<file path="config.mk">
export PLATFORM = asap7
export DESIGN_NAME = uart_cmd_controller_flat
export DESIGN_NICKNAME = d
export VERILOG_FILES = /design/src/rtl/uart_cmd_controller_if.sv /design/src/rtl/uart_cmd_controller.sv /design/src/flat_wrapper.sv
export SDC_FILE = /design/constraint.sdc
export NUM_CORES = 1
export LEC_CHECK = 0
export BUFFER_PORTS_ARGS = -buffer_cell BUFx2_ASAP7_75t_R
export CORE_MARGIN = 1.2
export CORE_UTILIZATION = 40
export CORNER = WC
export DETAILED_ROUTE_END_ITERATION = 12
export GPL_ROUTABILITY_DRIVEN = 0
export PLACE_DENSITY = 0.73
export SLEW_MARGIN = 10
export SYNTH_ARGS = -nofsm -noshare
export SYNTH_HDL_FRONTEND = slang
export SYNTH_SLANG_ARGS = --single-unit
export TNS_END_PERCENT = 10
</file>
<file path="constraint.sdc">
# times in ps, capacitances in fF
create_clock -name clk_9k6hz -period 360 [get_ports clk_9k6hz]
set_input_delay 0 -clock clk_9k6hz [delete_from_list [all_inputs] [get_ports clk_9k6hz]]
set_output_delay 0 -clock clk_9k6hz [all_outputs]
set_load 1 [all_outputs]
</file>
<file path="src/rtl/uart_cmd_controller_if.sv">
// Request/response bundle between the command controller, the UART receiver/transmitter
// and the sensor interface. The controller takes the master side.
interface uart_cmd_controller_if #(
  parameter int ADDR_W = 5
);
  logic [15:0]       rx_data;
  logic              rx_concluded;
  logic              sens_req;
  logic [7:0]        sens_cmd;
  logic [ADDR_W-1:0] sens_addr;
  logic              sens_done;
  logic              sens_error;
  logic [7:0]        sens_data;
  logic              tx_busy;
  logic              tx_start;
  logic [7:0]        tx_data;

  modport master (
    input  rx_data, rx_concluded, sens_done, sens_error, sens_data, tx_busy,
    output sens_req, sens_cmd, sens_addr, tx_start, tx_data
  );

  modport slave (
    output rx_data, rx_concluded, sens_done, sens_error, sens_data, tx_busy,
    input  sens_req, sens_cmd, sens_addr, tx_start, tx_data
  );
endinterface

</file>
<file path="src/rtl/uart_cmd_controller.sv">
// Sequences one UART request at a time: range check, sensor dispatch with timeout,
// then a two-byte (status, data) reply through the transmitter.
module uart_cmd_controller #(
  parameter int         ADDR_W  = 5,
  parameter logic [7:0] CMD_MAX = 8'h07,
  parameter int         TIMEOUT = 96
) (
  input  logic                  clk_9k6hz,
  input  logic                  rst_n,
  uart_cmd_controller_if.master bus,
  output logic                  busy,
  output logic [7:0]            drop_cnt
);

  localparam int CNT_W = $clog2(TIMEOUT + 1);

  localparam logic [7:0] ST_OK      = 8'h00;
  localparam logic [7:0] ST_BAD_CMD = 8'hE1;
  localparam logic [7:0] ST_BAD_ADR = 8'hE2;
  localparam logic [7:0] ST_SENS    = 8'hE3;
  localparam logic [7:0] ST_TIMEOUT = 8'hE4;

  typedef enum logic [2:0] {
    IDLE, CHECK, REQ, WAIT, SEND_HI, WAIT_HI, SEND_LO, WAIT_LO
  } state_t;

  state_t            state, state_d;
  logic              rx_prev;
  logic              rx_rise;
  logic [7:0]        cmd_q, cmd_d;
  logic [7:0]        addr_q, addr_d;
  logic [7:0]        status_q, status_d;
  logic [7:0]        data_q, data_d;
  logic [CNT_W-1:0]  cnt_q, cnt_d;
  logic              guard_q, guard_d;
  logic [7:0]        sens_cmd_q, sens_cmd_d;
  logic [ADDR_W-1:0] sens_addr_q, sens_addr_d;
  logic [7:0]        tx_last_q, tx_last_d;
  logic              sens_req_c;
  logic              tx_start_c;
  logic [7:0]        tx_byte_c;

  assign rx_rise = bus.rx_concluded & ~rx_prev;

  // tx_data shows the outgoing byte during the tx_start cycle and otherwise holds the last byte sent
  assign bus.sens_req  = sens_req_c;
  assign bus.sens_cmd  = sens_cmd_q;
  assign bus.sens_addr = sens_addr_q;
  assign bus.tx_start  = tx_start_c;
  assign bus.tx_data   = tx_start_c ? tx_byte_c : tx_last_q;
  assign busy          = (state != IDLE);

  always_ff @(posedge clk_9k6hz or negedge rst_n) begin
    if (!rst_n) begin
      state       <= IDLE;
      rx_prev     <= 1'b0;
      cmd_q       <= '0;
      addr_q      <= '0;
      status_q    <= '0;
      data_q      <= '0;
      cnt_q       <= '0;
      guard_q     <= 1'b0;
      sens_cmd_q  <= '0;
      sens_addr_q <= '0;
      tx_last_q   <= '0;
      drop_cnt    <= '0;
    end else begin
      state       <= state_d;
      rx_prev     <= bus.rx_concluded;
      cmd_q       <= cmd_d;
      addr_q      <= addr_d;
      status_q    <= status_d;
      data_q      <= data_d;
      cnt_q       <= cnt_d;
      guard_q     <= guard_d;
      sens_cmd_q  <= sens_cmd_d;
      sens_addr_q <= sens_addr_d;
      tx_last_q   <= tx_last_d;
      if (rx_rise && (state != IDLE) && (drop_cnt != 8'hFF))
        drop_cnt <= drop_cnt + 8'd1;
    end
  end

  always_comb begin
    state_d     = state;
    cmd_d       = cmd_q;
    addr_d      = addr_q;
    status_d    = status_q;
    data_d      = data_q;
    cnt_d       = cnt_q;
    guard_d     = 1'b0;
    sens_cmd_d  = sens_cmd_q;
    sens_addr_d = sens_addr_q;
    tx_last_d   = tx_last_q;
    sens_req_c  = 1'b0;
    tx_start_c  = 1'b0;
    tx_byte_c   = status_q;

    case (state)
      IDLE: begin
        if (rx_rise) begin
          cmd_d   = bus.rx_data[7:0];
          addr_d  = bus.rx_data[15:8];
          state_d = CHECK;
        end
      end

      // A bad command is reported ahead of a bad address
      CHECK: begin
        if (cmd_q > CMD_MAX) begin
          status_d = ST_BAD_CMD;
          data_d   = 8'h00;
          state_d  = SEND_HI;
        end else if ((addr_q >> ADDR_W) != 8'h00) begin
          status_d = ST_BAD_ADR;
          data_d   = 8'h00;
          state_d  = SEND_HI;
        end else begin
          sens_cmd_d  = cmd_q;
          sens_addr_d = addr_q[ADDR_W-1:0];
          state_d     = REQ;
        end
      end

      REQ: begin
        sens_req_c = 1'b1;
        cnt_d      = '0;
        state_d    = WAIT;
      end

      // A completion arriving on the final count still counts as a completion
      WAIT: begin
        cnt_d = cnt_q + 1'b1;
        if (bus.sens_done) begin
          status_d = bus.sens_error ? ST_SENS : ST_OK;
          data_d   = bus.sens_error ? 8'h00 : bus.sens_data;
          state_d  = SEND_HI;
        end else if (cnt_q == CNT_W'(TIMEOUT - 1)) begin
          status_d = ST_TIMEOUT;
          data_d   = 8'h00;
          state_d  = SEND_HI;
        end
      end

      SEND_HI: begin
        if (!bus.tx_busy) begin
          tx_start_c = 1'b1;
          tx_byte_c  = status_q;
          tx_last_d  = status_q;
          guard_d    = 1'b1;
          state_d    = WAIT_HI;
        end
      end

      // The guard covers the cycle before the transmitter raises tx_busy
      WAIT_HI: begin
        if (!guard_q && !bus.tx_busy)
          state_d = SEND_LO;
      end

      SEND_LO: begin
        if (!bus.tx_busy) begin
          tx_start_c = 1'b1;
          tx_byte_c  = data_q;
          tx_last_d  = data_q;
          guard_d    = 1'b1;
          state_d    = WAIT_LO;
        end
      end

      WAIT_LO: begin
        if (!guard_q && !bus.tx_busy)
          state_d = IDLE;
      end

      default: state_d = IDLE;
    endcase
  end

endmodule

</file>
<file path="src/flat_wrapper.sv">
// flat-port wrapper written by rule: the top's interface ports become plain ports
module uart_cmd_controller_flat 
#(
  parameter int         ADDR_W  = 5,
  parameter logic [7:0] CMD_MAX = 8'h07,
  parameter int         TIMEOUT = 96
)
  (clk_9k6hz, rst_n, busy, drop_cnt, bus_rx_data, bus_rx_concluded, bus_sens_done, bus_sens_error, bus_sens_data, bus_tx_busy, bus_sens_req, bus_sens_cmd, bus_sens_addr, bus_tx_start, bus_tx_data);
  uart_cmd_controller_if #(.ADDR_W(ADDR_W)) bus_i ();
  input  logic clk_9k6hz;
  input  logic rst_n;
  output logic busy;
  output logic [7:0] drop_cnt;
  input wire logic [$bits(bus_i.rx_data)-1:0] bus_rx_data;
  input wire logic [$bits(bus_i.rx_concluded)-1:0] bus_rx_concluded;
  input wire logic [$bits(bus_i.sens_done)-1:0] bus_sens_done;
  input wire logic [$bits(bus_i.sens_error)-1:0] bus_sens_error;
  input wire logic [$bits(bus_i.sens_data)-1:0] bus_sens_data;
  input wire logic [$bits(bus_i.tx_busy)-1:0] bus_tx_busy;
  output wire logic [$bits(bus_i.sens_req)-1:0] bus_sens_req;
  output wire logic [$bits(bus_i.sens_cmd)-1:0] bus_sens_cmd;
  output wire logic [$bits(bus_i.sens_addr)-1:0] bus_sens_addr;
  output wire logic [$bits(bus_i.tx_start)-1:0] bus_tx_start;
  output wire logic [$bits(bus_i.tx_data)-1:0] bus_tx_data;
  assign bus_i.rx_data = bus_rx_data;
  assign bus_i.rx_concluded = bus_rx_concluded;
  assign bus_i.sens_done = bus_sens_done;
  assign bus_i.sens_error = bus_sens_error;
  assign bus_i.sens_data = bus_sens_data;
  assign bus_i.tx_busy = bus_tx_busy;
  assign bus_sens_req = bus_i.sens_req;
  assign bus_sens_cmd = bus_i.sens_cmd;
  assign bus_sens_addr = bus_i.sens_addr;
  assign bus_tx_start = bus_i.tx_start;
  assign bus_tx_data = bus_i.tx_data;
  uart_cmd_controller #(.ADDR_W(ADDR_W), .CMD_MAX(CMD_MAX), .TIMEOUT(TIMEOUT)) u_core (.clk_9k6hz(clk_9k6hz), .rst_n(rst_n), .bus(bus_i), .busy(busy), .drop_cnt(drop_cnt));
endmodule
</file>
# == Word-level counts from Yosys, hierarchy flattened ==
# Cells that the tools add are included.
# totals
regBits,73
in_bits,30
word_cells,84
# classes
n_addsub,2
n_lt_le_gt_ge,1
eq_ne,16
mux,32
bitwise_logic,4
n_reduce_logical,17
# op_table
operator,count
8-bit two-way mux,15
8-bit case mux with 2 select lines,3
3-bit two-way mux,9
3-bit case mux with 8 select lines,1
7-bit case mux with 2 select lines,1
"3-bit == test, second input constant",4
3-bit AND reduction,3
"8-bit by 1-bit adder with 8-bit output, second input constant",1
"8-bit by 3-bit > comparator with 1-bit output, second input constant",1
"8-bit inequality test, second input constant",1
8-bit nonzero test,1
"7-bit by 1-bit adder with 7-bit output, second input constant",1
"7-bit == test, second input constant",1
"3-bit by 2-bit == test with 1-bit output, second input constant",2
"2-bit by 1-bit inequality test with 1-bit output, second input constant",3
6-bit AND reduction,1
2-bit nonzero test,3
"2-bit inequality test, second input constant",2
"3-bit by 1-bit == test with 1-bit output, second input constant",1
1-bit logical AND,3
3-bit logical NOT,1
1-bit two-way mux,3
"3-bit by 1-bit inequality test with 1-bit output, second input constant",1
"3-bit by 2-bit inequality test with 1-bit output, second input constant",1
other kinds (6),9

# == Logic depth before layout (Yosys ltp) ==
# Gate-level depths: netlist of the first run.
# logic_depth
depth_word,4
mapped_depth,6
depth_no_buf,5

# == Worst setup path before layout of the first run ==
# Ideal clock, no wire load.
# synth_timing
path_kind,flip-flop to flip-flop
from,reg u_core.cnt_q[1]
to,reg u_core.status_q[6]
arrival_ps,375.4
required_ps,322.6
setup_slack_ps,-52.7
path_stages_with_launch,7
synth_period_minus_slack_ps,412.7
path_cell_list,DFFASRHQNx1 -> OR5x1 -> BUFx3 -> OA31x2 -> OR3x1 -> BUFx6f -> AOI21x1
# synth_via
elab_chain_cells,3
# synth_rtl
element,line_no,text
from (decl),uart_cmd_controller.sv:34,"logic [CNT_W-1:0] cnt_q, cnt_d;"
from (signal assigned),uart_cmd_controller.sv:74,cnt_q <= cnt_d;
7-bit == test,uart_cmd_controller.sv:138,end else if (cnt_q == CNT_W'(TIMEOUT - 1)) begin
3-bit by 2-bit inequality test with 1-bit output (no source line),--,
3-bit AND reduction (no source line),--,
to (signal assigned),uart_cmd_controller.sv:72,status_q <= status_d;
to (decl),uart_cmd_controller.sv:32,"logic [7:0] status_q, status_d;"
# Every way passes these cells.
# A chain may end at the register's enable or synchronous reset.

# == Worst setup path in the final report of the first run ==
# layout_timing
from,reg u_core.state[2]
to,out bus_tx_data[3]
# layout_via
elab_chain_cells,4
# layout_rtl
element,line_no,text
from (decl),uart_cmd_controller.sv:27,"state_t state, state_d;"
from (signal assigned),uart_cmd_controller.sv:68,state <= state_d;
3-bit == test,uart_cmd_controller.sv:99,case (state)
2-bit OR reduction (no source line),--,
1-bit two-way mux,--,
8-bit two-way mux *,uart_cmd_controller.sv:50,assign bus.tx_data = tx_start_c ? tx_byte_c : tx_last_q;
to (decl),flat_wrapper.sv:24,output wire logic [$bits(bus_i.tx_data)-1:0] bus_tx_data;
# Every way passes the cells marked *; elsewhere a longest branch is shown, timed or not.

==> flow_metrics.tcl, run 1 <==
set metrics [dict create \
    outcome "finished, violations left" \
    violations "negative setup slack" \
    setup_tns_ps -638 \
    p_per_area_nw_per_um2 10200 \
    hpwl_um 710 \
    slowest_delay_ps 103 \
    fill_cells 584 \
    crit_chain "BUFx3, OR3x1, BUFx3, OR3x1, OAI21x1, BUFx3" \
    vdd_drop_max_mv 5.31 \
    p_total_mw 0.721 \
    cts_tree "done" \
    synthArstFlopShare_pct 100 \
    path_clk_slew_ps 34 \
    synth_area_leaders "DFFASRHQNx1 54%, AO21x1 5.8%, NOR2x1 5.6%" \
    fp.coreArea_um2 118 \
    yosysSeqAreaShare_pct 53.9 \
    drt_wl_total_um 1000 \
    rsz0062_at_grt "yes" \
    fmax_ghz 2.37 \
    yosysUniqueCellTypes 33 \
    critical_path.startpoint_type "register" \
    grt_pass1_vias 3780 \
    cpLargestDelayFamily "buffers and inverters" \
    critPathKind "reg2out" \
    rows 40 \
    cts.path.max_buffers 2 \
    die_area_um2 180 \
    timing.final.crit_share_pct 117 \
    cp_max_fo 3 \
    multi_input_area_um2 19.1 \
    firstDrtPassIters 2 \
    dp.cells 560 \
    cts_buffers 9 \
    synth_top_cell_area_share_pct 53.9 \
    fin_util_pct 59.9 \
    post-route-cell-area_um2 70.9 \
    cts.sinks 69 \
    die_height_um 13.4 \
    slew_viol_final 0 \
    cp.required_ps 360 \
    vias 3804 \
    ios 62 \
    cp-end-kind "primary output" \
    arrival_ps 421 \
    hold_class "in2async" \
    grt_usage_pct 7.09 \
    ys_ff_latch 69 \
    drc 0 \
    setup_slack_ps -61.3 \
    ys.flop_type "DFFASRHQNx1" \
    die_w_um 13.4 \
    hold_viol_final 0 \
    regArea_um2 26.2 \
    syn_avg_cell_area_um2 0.154 \
    routedWlPerCell_um 1.50 \
    grt_pass1_wl_um 1670 \
    relSlewSlack_pct 69.1 \
    worstPathBufferInverterCount 3 \
    via_per_inst 5.69 \
    drt_iter0_markers 29 \
    setup_viol 34 \
    syn_to_final_growth_pct 46.1 \
    worst-path-stages 6 \
    crit_slowest_cell "DFFASRHQNx1" \
    dpl_worst_slack_ps -16.8 \
    p_leak_nw 784 \
    crit_path_frequent_cell "BUFx3" \
    drv_cap 0 \
    ff2ff_path_depth 6 \
    yosys.area.top_type "DFFASRHQNx1" \
    final.min_clock_period_ps 421 \
    hold_slack_ps 0.493 \
    drive_gt1_share_pct 47.9 \
    fin_nets 615 \
    stdcell_count 669 \
    yosys_warnings 1 \
    clock_latency_ps 91 \
    grt_max_degree 39 \
    syn_inst 315 \
    io_buffers 61 \
    cts-root-buf "BUFx4" \
    htreeDepth 3 \
    tightest_slew_ps 98.7 \
    syn_area_um2 48.5 \
    overflow 0 \
    ys_top_cells_by_count "69 x DFFASRHQNx1, 49 x INVx1, 32 x AO21x1" \
    skew_ps 6.04 \
    antenna_cells 0 \
    placed_area_um2 61.3 \
    yosysMostFrequentCell "DFFASRHQNx1" \
    initial_core_util_pct 41.0 \
    final_antenna_net_count 0 \
]
-- repair_timing --
item                                   in CTS  in global routing
pin swaps                                   4                 11
setup buffers                               7                  2
gates cloned                                0                  0
endpoints found under the hold margin      71                  0
setup endpoints to repair                  36                 44
hold buffers                               85                  0
-- logic make-up (layout without fill, tap and decap cells) --
family / after synthesis / in the layout / share of synthesized area, %
AO/OA/AOI/OAI: 91 / 91 / 21.4
XOR/XNOR: 3 / 3 / 0.991
buffers and inverters: 64 / 270 / 7.03
flip-flops: 69 / 69 / 53.9
other: 1 / 69 / 0.0901
AND/OR/NAND/NOR: 87 / 87 / 16.6
-- placed cells by master (no fill, tap or decap), types with 3 or more instances in the layout --
master       count
AND2x2           9
AND3x1           6
AO21x1          32
AO22x2           8
AOI21x1          6
BUFx2          172
BUFx3           18
BUFx4            9
BUFx6f          14
DFFASRHQNx1     69
INVx1           45
INVx2            4
NAND2x1         19
NOR2x1          31
OA211x2          8
OA21x2          16
OA31x2           4
OAI21x1         11
OAI22x1          3
OR3x1            7
OR4x1            3
TIEHIx1         69
XNOR2x2          3
-- cell type report --
| class | count | area share (%) |
|---|---|---|
| clock inverter | 3 | 0.350 |
| multi-input combinational | 181 | 26.9 |
| clock buffer | 12 | 1.89 |
| sequential | 69 | 36.9 |
| inverter | 50 | 3.21 |
| timing repair buffer | 205 | 23.2 |
| tap | 80 | 3.29 |
| tie | 69 | 4.26 |
-- flip-flops by register name, indices dropped and copies added (netlist names), 5 cells and up --
signal	count
u_core.tx_last_q	8
u_core.cmd_q	8
u_core.drop_cnt	8
u_core.addr_q	8
u_core.bus.sens_addr	5
u_core.bus.sens_cmd	8
u_core.data_q	8
u_core.cnt_q	7
-- per-layer routing --
layer  wire [um]  track usage, %  up-vias
M7             0               0        -
M6             0               0        0
M5            37            2.55        0
M4            86            2.41       36
M3           507            14.7      182
M2           369            15.0     2076
M1             -               -     1510
-- worst register-to-register path, stage by stage, from the launching register on --
cell	delay, ps
DFFASRHQNx1	97
BUFx2	39
AND3x2	53
INVx2	16
OA211x2	61
AND2x2	39
XNOR2x2	44
-- final timing paths --
kind	from	slack, ps	end
max	u_core.state[2]$_DFFE_PN0P_	-61	bus_tx_data[3]
min	rst_n	0.5	u_core.data_q[5]$_DFFE_PN0P_
max reg2reg	u_core.state[2]$_DFFE_PN0P_	-18	u_core.drop_cnt[2]$_DFFE_PN0P_
min reg2reg	u_core.bus.sens_cmd[5]$_DFFE_PN0P_	86	u_core.bus.sens_cmd[5]$_DFFE_PN0P_
max in group asynchronous	rst_n	314	u_core.drop_cnt[2]$_DFFE_PN0P_
min in group clk_9k6hz	bus_sens_error	13	u_core.status_q[0]$_DFFE_PN0P_
-- power by group --
part / internal [mW] / leakage [nW] / switching [mW]
sequential: 0.236 / 155 / 0.0333
clock: 0.0548 / 26.3 / 0.0596
combinational: 0.185 / 603 / 0.152
total: 0.476 / 784 / 0.245
No activity file was read; power rests on OpenSTA's default activity.
==> inputs of run 2 (changes only) <==
--- a/config.mk
+++ b/config.mk
@@ -11,7 +11,7 @@
 export CORNER = WC
 export DETAILED_ROUTE_END_ITERATION = 12
 export GPL_ROUTABILITY_DRIVEN = 0
-export PLACE_DENSITY = 0.73
+export PLACE_DENSITY = 0.7
 export SLEW_MARGIN = 10
 export SYNTH_ARGS = -nofsm -noshare
 export SYNTH_HDL_FRONTEND = slang
==> constraint.sdc (replaced) <==
# times in ps, capacitances in fF
create_clock -name clk_9k6hz -period 395 [get_ports clk_9k6hz]
set_input_delay 0 -clock clk_9k6hz [delete_from_list [all_inputs] [get_ports clk_9k6hz]]
set_output_delay 0 -clock clk_9k6hz [all_outputs]
set_load 1 [all_outputs]
==> run 2 against run 1 <==
Against the previous run:
- the run still ends with negative setup slack unresolved
- clock skew is 0.085 ps higher
- die area stayed put
- worst hold slack better by 1.7 ps
- register-to-register slack better by 26 ps
- utilization is 1.6 points lower
- wire length is 1.9% higher
- via count is 0.24% higher
- sequential share of layout area is 1.0 points higher
- critical path depth stayed put
- cell area is 2.7% lower
- critical path type unchanged
- largest cell class unchanged
==> flow_metrics.tcl, run 2 (synthesized netlist as in run 1, its figures left out) <==
set metrics [dict create \
    outcome "finished, violations left" \
    violations "negative setup slack" \
    fp.coreArea_um2 118 \
    cts.sinks 69 \
    hold_class "in2async" \
    power.internal_mw 0.422 \
    p_total_mw 0.642 \
    r2r_start "u_core.state[1]$_DFFE_PN0P_" \
    timing.final.crit_share_pct 102 \
    fmax_ghz 2.48 \
    fin_nets 599 \
    htreeDepth 3 \
    slew_viol_final 0 \
    rsz0062_at_grt "yes" \
    hpwl_um 685 \
    drv_cap 0 \
    routedWlPerCell_um 1.56 \
    relSlewSlack_pct 26.6 \
    ios 62 \
    drc 0 \
    rows 40 \
    final.min_clock_period_ps 404 \
    grt_max_degree 36 \
    via_per_inst 5.84 \
    r2r_end "u_core.drop_cnt[6]$_DFFE_PN0P_" \
    arrival_ps 404 \
    cp_max_fo 9 \
    r2r_slack_ps 8 \
    cts-root-buf "BUFx4" \
    cp.required_ps 395 \
    setup_slack_ps -9.00 \
    initial_core_util_pct 41.0 \
    path_clk_slew_ps 34 \
    ff2ff_path_depth 5 \
    grt_pass1_wl_um 1680 \
    critPathKind "reg2out" \
    swShare_pct 34.3 \
    cp-end-kind "primary output" \
    io_buffers 61 \
    vias 3813 \
    syn_to_final_growth_pct 42.1 \
    p_leak_nw 722 \
    drive_gt1_share_pct 45.9 \
    die_area_um2 180 \
    startpoint "u_core.state[0]$_DFFE_PN0P_" \
    cts_tree "done" \
    final_antenna_net_count 0 \
    grt_usage_pct 7.17 \
    p_sw_mw 0.220 \
    stdcell_count 653 \
    combPwrFrac_pct 43.4 \
    p_per_area_nw_per_um2 9310 \
    clock_latency_ps 90 \
    hold_viol_final 0 \
    cts.path.max_buffers 2 \
    final_cell_mix "172 x BUFx2, 69 x DFFASRHQNx1, 69 x TIEHIx1, 47 x INVx1, 32 x AO21x1" \
    drt_wl_total_um 1020 \
    setup_viol 8 \
    antenna_cells 0 \
    overflow 0 \
    grt_pass1_vias 3661 \
    firstDrtPassIters 4 \
    drt_iter0_markers 96 \
    tightest_slew_ps 235 \
    dp.cells 539 \
    die_w_um 13.4 \
    vdd_drop_max_mv 4.82 \
    pwr-share-seq_pct 38.8 \
    skew_ps 6.13 \
    critical_path.startpoint_type "register" \
    layout_commonest_cell "BUFx2" \
    pwr-share-clk_pct 17.9 \
    critPathCapture "bus_tx_data[6]" \
    die_height_um 13.4 \
    cts_buffers 9 \
]
==> run 2: worst min path at each step <==
| stage | endpoint | slack (ps) | cells after the start |
|---|---|---|---|
| 2_1_floorplan | u_core.addr_q[0]$_DFFE_PN0P_ | -28 | 0 |
| 3_3_place_gp | u_core.rx_prev$_DFF_PN0_ | 11 | 1 |
| 3_5_place_dp | u_core.rx_prev$_DFF_PN0_ | 12 | 1 |
| 4_1_cts | u_core.status_q[0]$_DFFE_PN0P_ | 2 | 5 |
| 5_1_grt | u_core.status_q[0]$_DFFE_PN0P_ | 1 | 5 |
| 6_report | u_core.status_q[1]$_DFFE_PN0P_ | 2 | 5 |
==> run 2: layout make-up <==
class                           instances  area, um2
Fill cell                             595       49.4
Sequential cell                        69       26.2
Multi-Input combinational cell        181       19.1
Timing Repair Buffer                  189       14.4
Tie cell                               69       3.02
Tap cell                               80       2.33
Inverter                               50       2.23
Clock buffer                           13       1.57
Clock inverter                          2      0.175
==> run 2: metal layers <==
metal  track usage, %  share of wire, %  routed length, um  vias up
M4               2.16               8.9                 91       40
M1                  -                 -                  -     1478
M5               2.89               3.6                 37        0
M7                  0                 0                  0        -
M2               15.6                36                372     2074
M6                  0                 0                  0        0
M3               14.5                51                519      221
==> run 2: power by group through the flow <==
stage | Sequential, mW | Clock, mW | Combinational [mW]
after detailed placement | 0.255 | 0 | 0.243
after global routing | 0.253 | 0.121 | 0.294
after CTS | 0.249 | 0.116 | 0.275
after global placement | 0.255 | 0 | 0.240
after floorplan | 0.252 | 0 | 0.187
final | 0.249 | 0.115 | 0.279
==> run 2: through the flow <==
| stage | setup WS (ps) | hold slack (ps) | TNS [ps] | util, % | instance area (um2) |
|---|---|---|---|---|---|
| 2_1_floorplan | -17.7 | -28.2 | -147 | - | 51.5 |
| 3_3_place_gp | 9.95 | 11.5 | 0 | 50.3 | 59.5 |
| 3_5_place_dp | 8.93 | 12.0 | 0 | 50.3 | 59.5 |
| 4_1_cts | -8.39 | 1.76 | -55.3 | 58.0 | 68.7 |
| 5_1_grt | -26.2 | 1.42 | -192 | 58.3 | 69.0 |
| 6_report | -9.00 | 2.16 | -55.2 | 58.3 | 69.0 |
==> run 2: repair_timing <==
action	CTS	global route
gates resized for setup	12	6
hold buffers	87	0
pin swaps	3	0
endpoints found under the hold margin	67	0
setup endpoints to repair	9	22
setup buffers	11	1
==> run 2: worst max-delay path: stages (launching register included) <==
cell and delay, ps:
DFFASRHQNx1 104, INVx2 20, OR3x1 35, INVx2 27, OA211x2 62, AO21x1 35
BUFx2 30
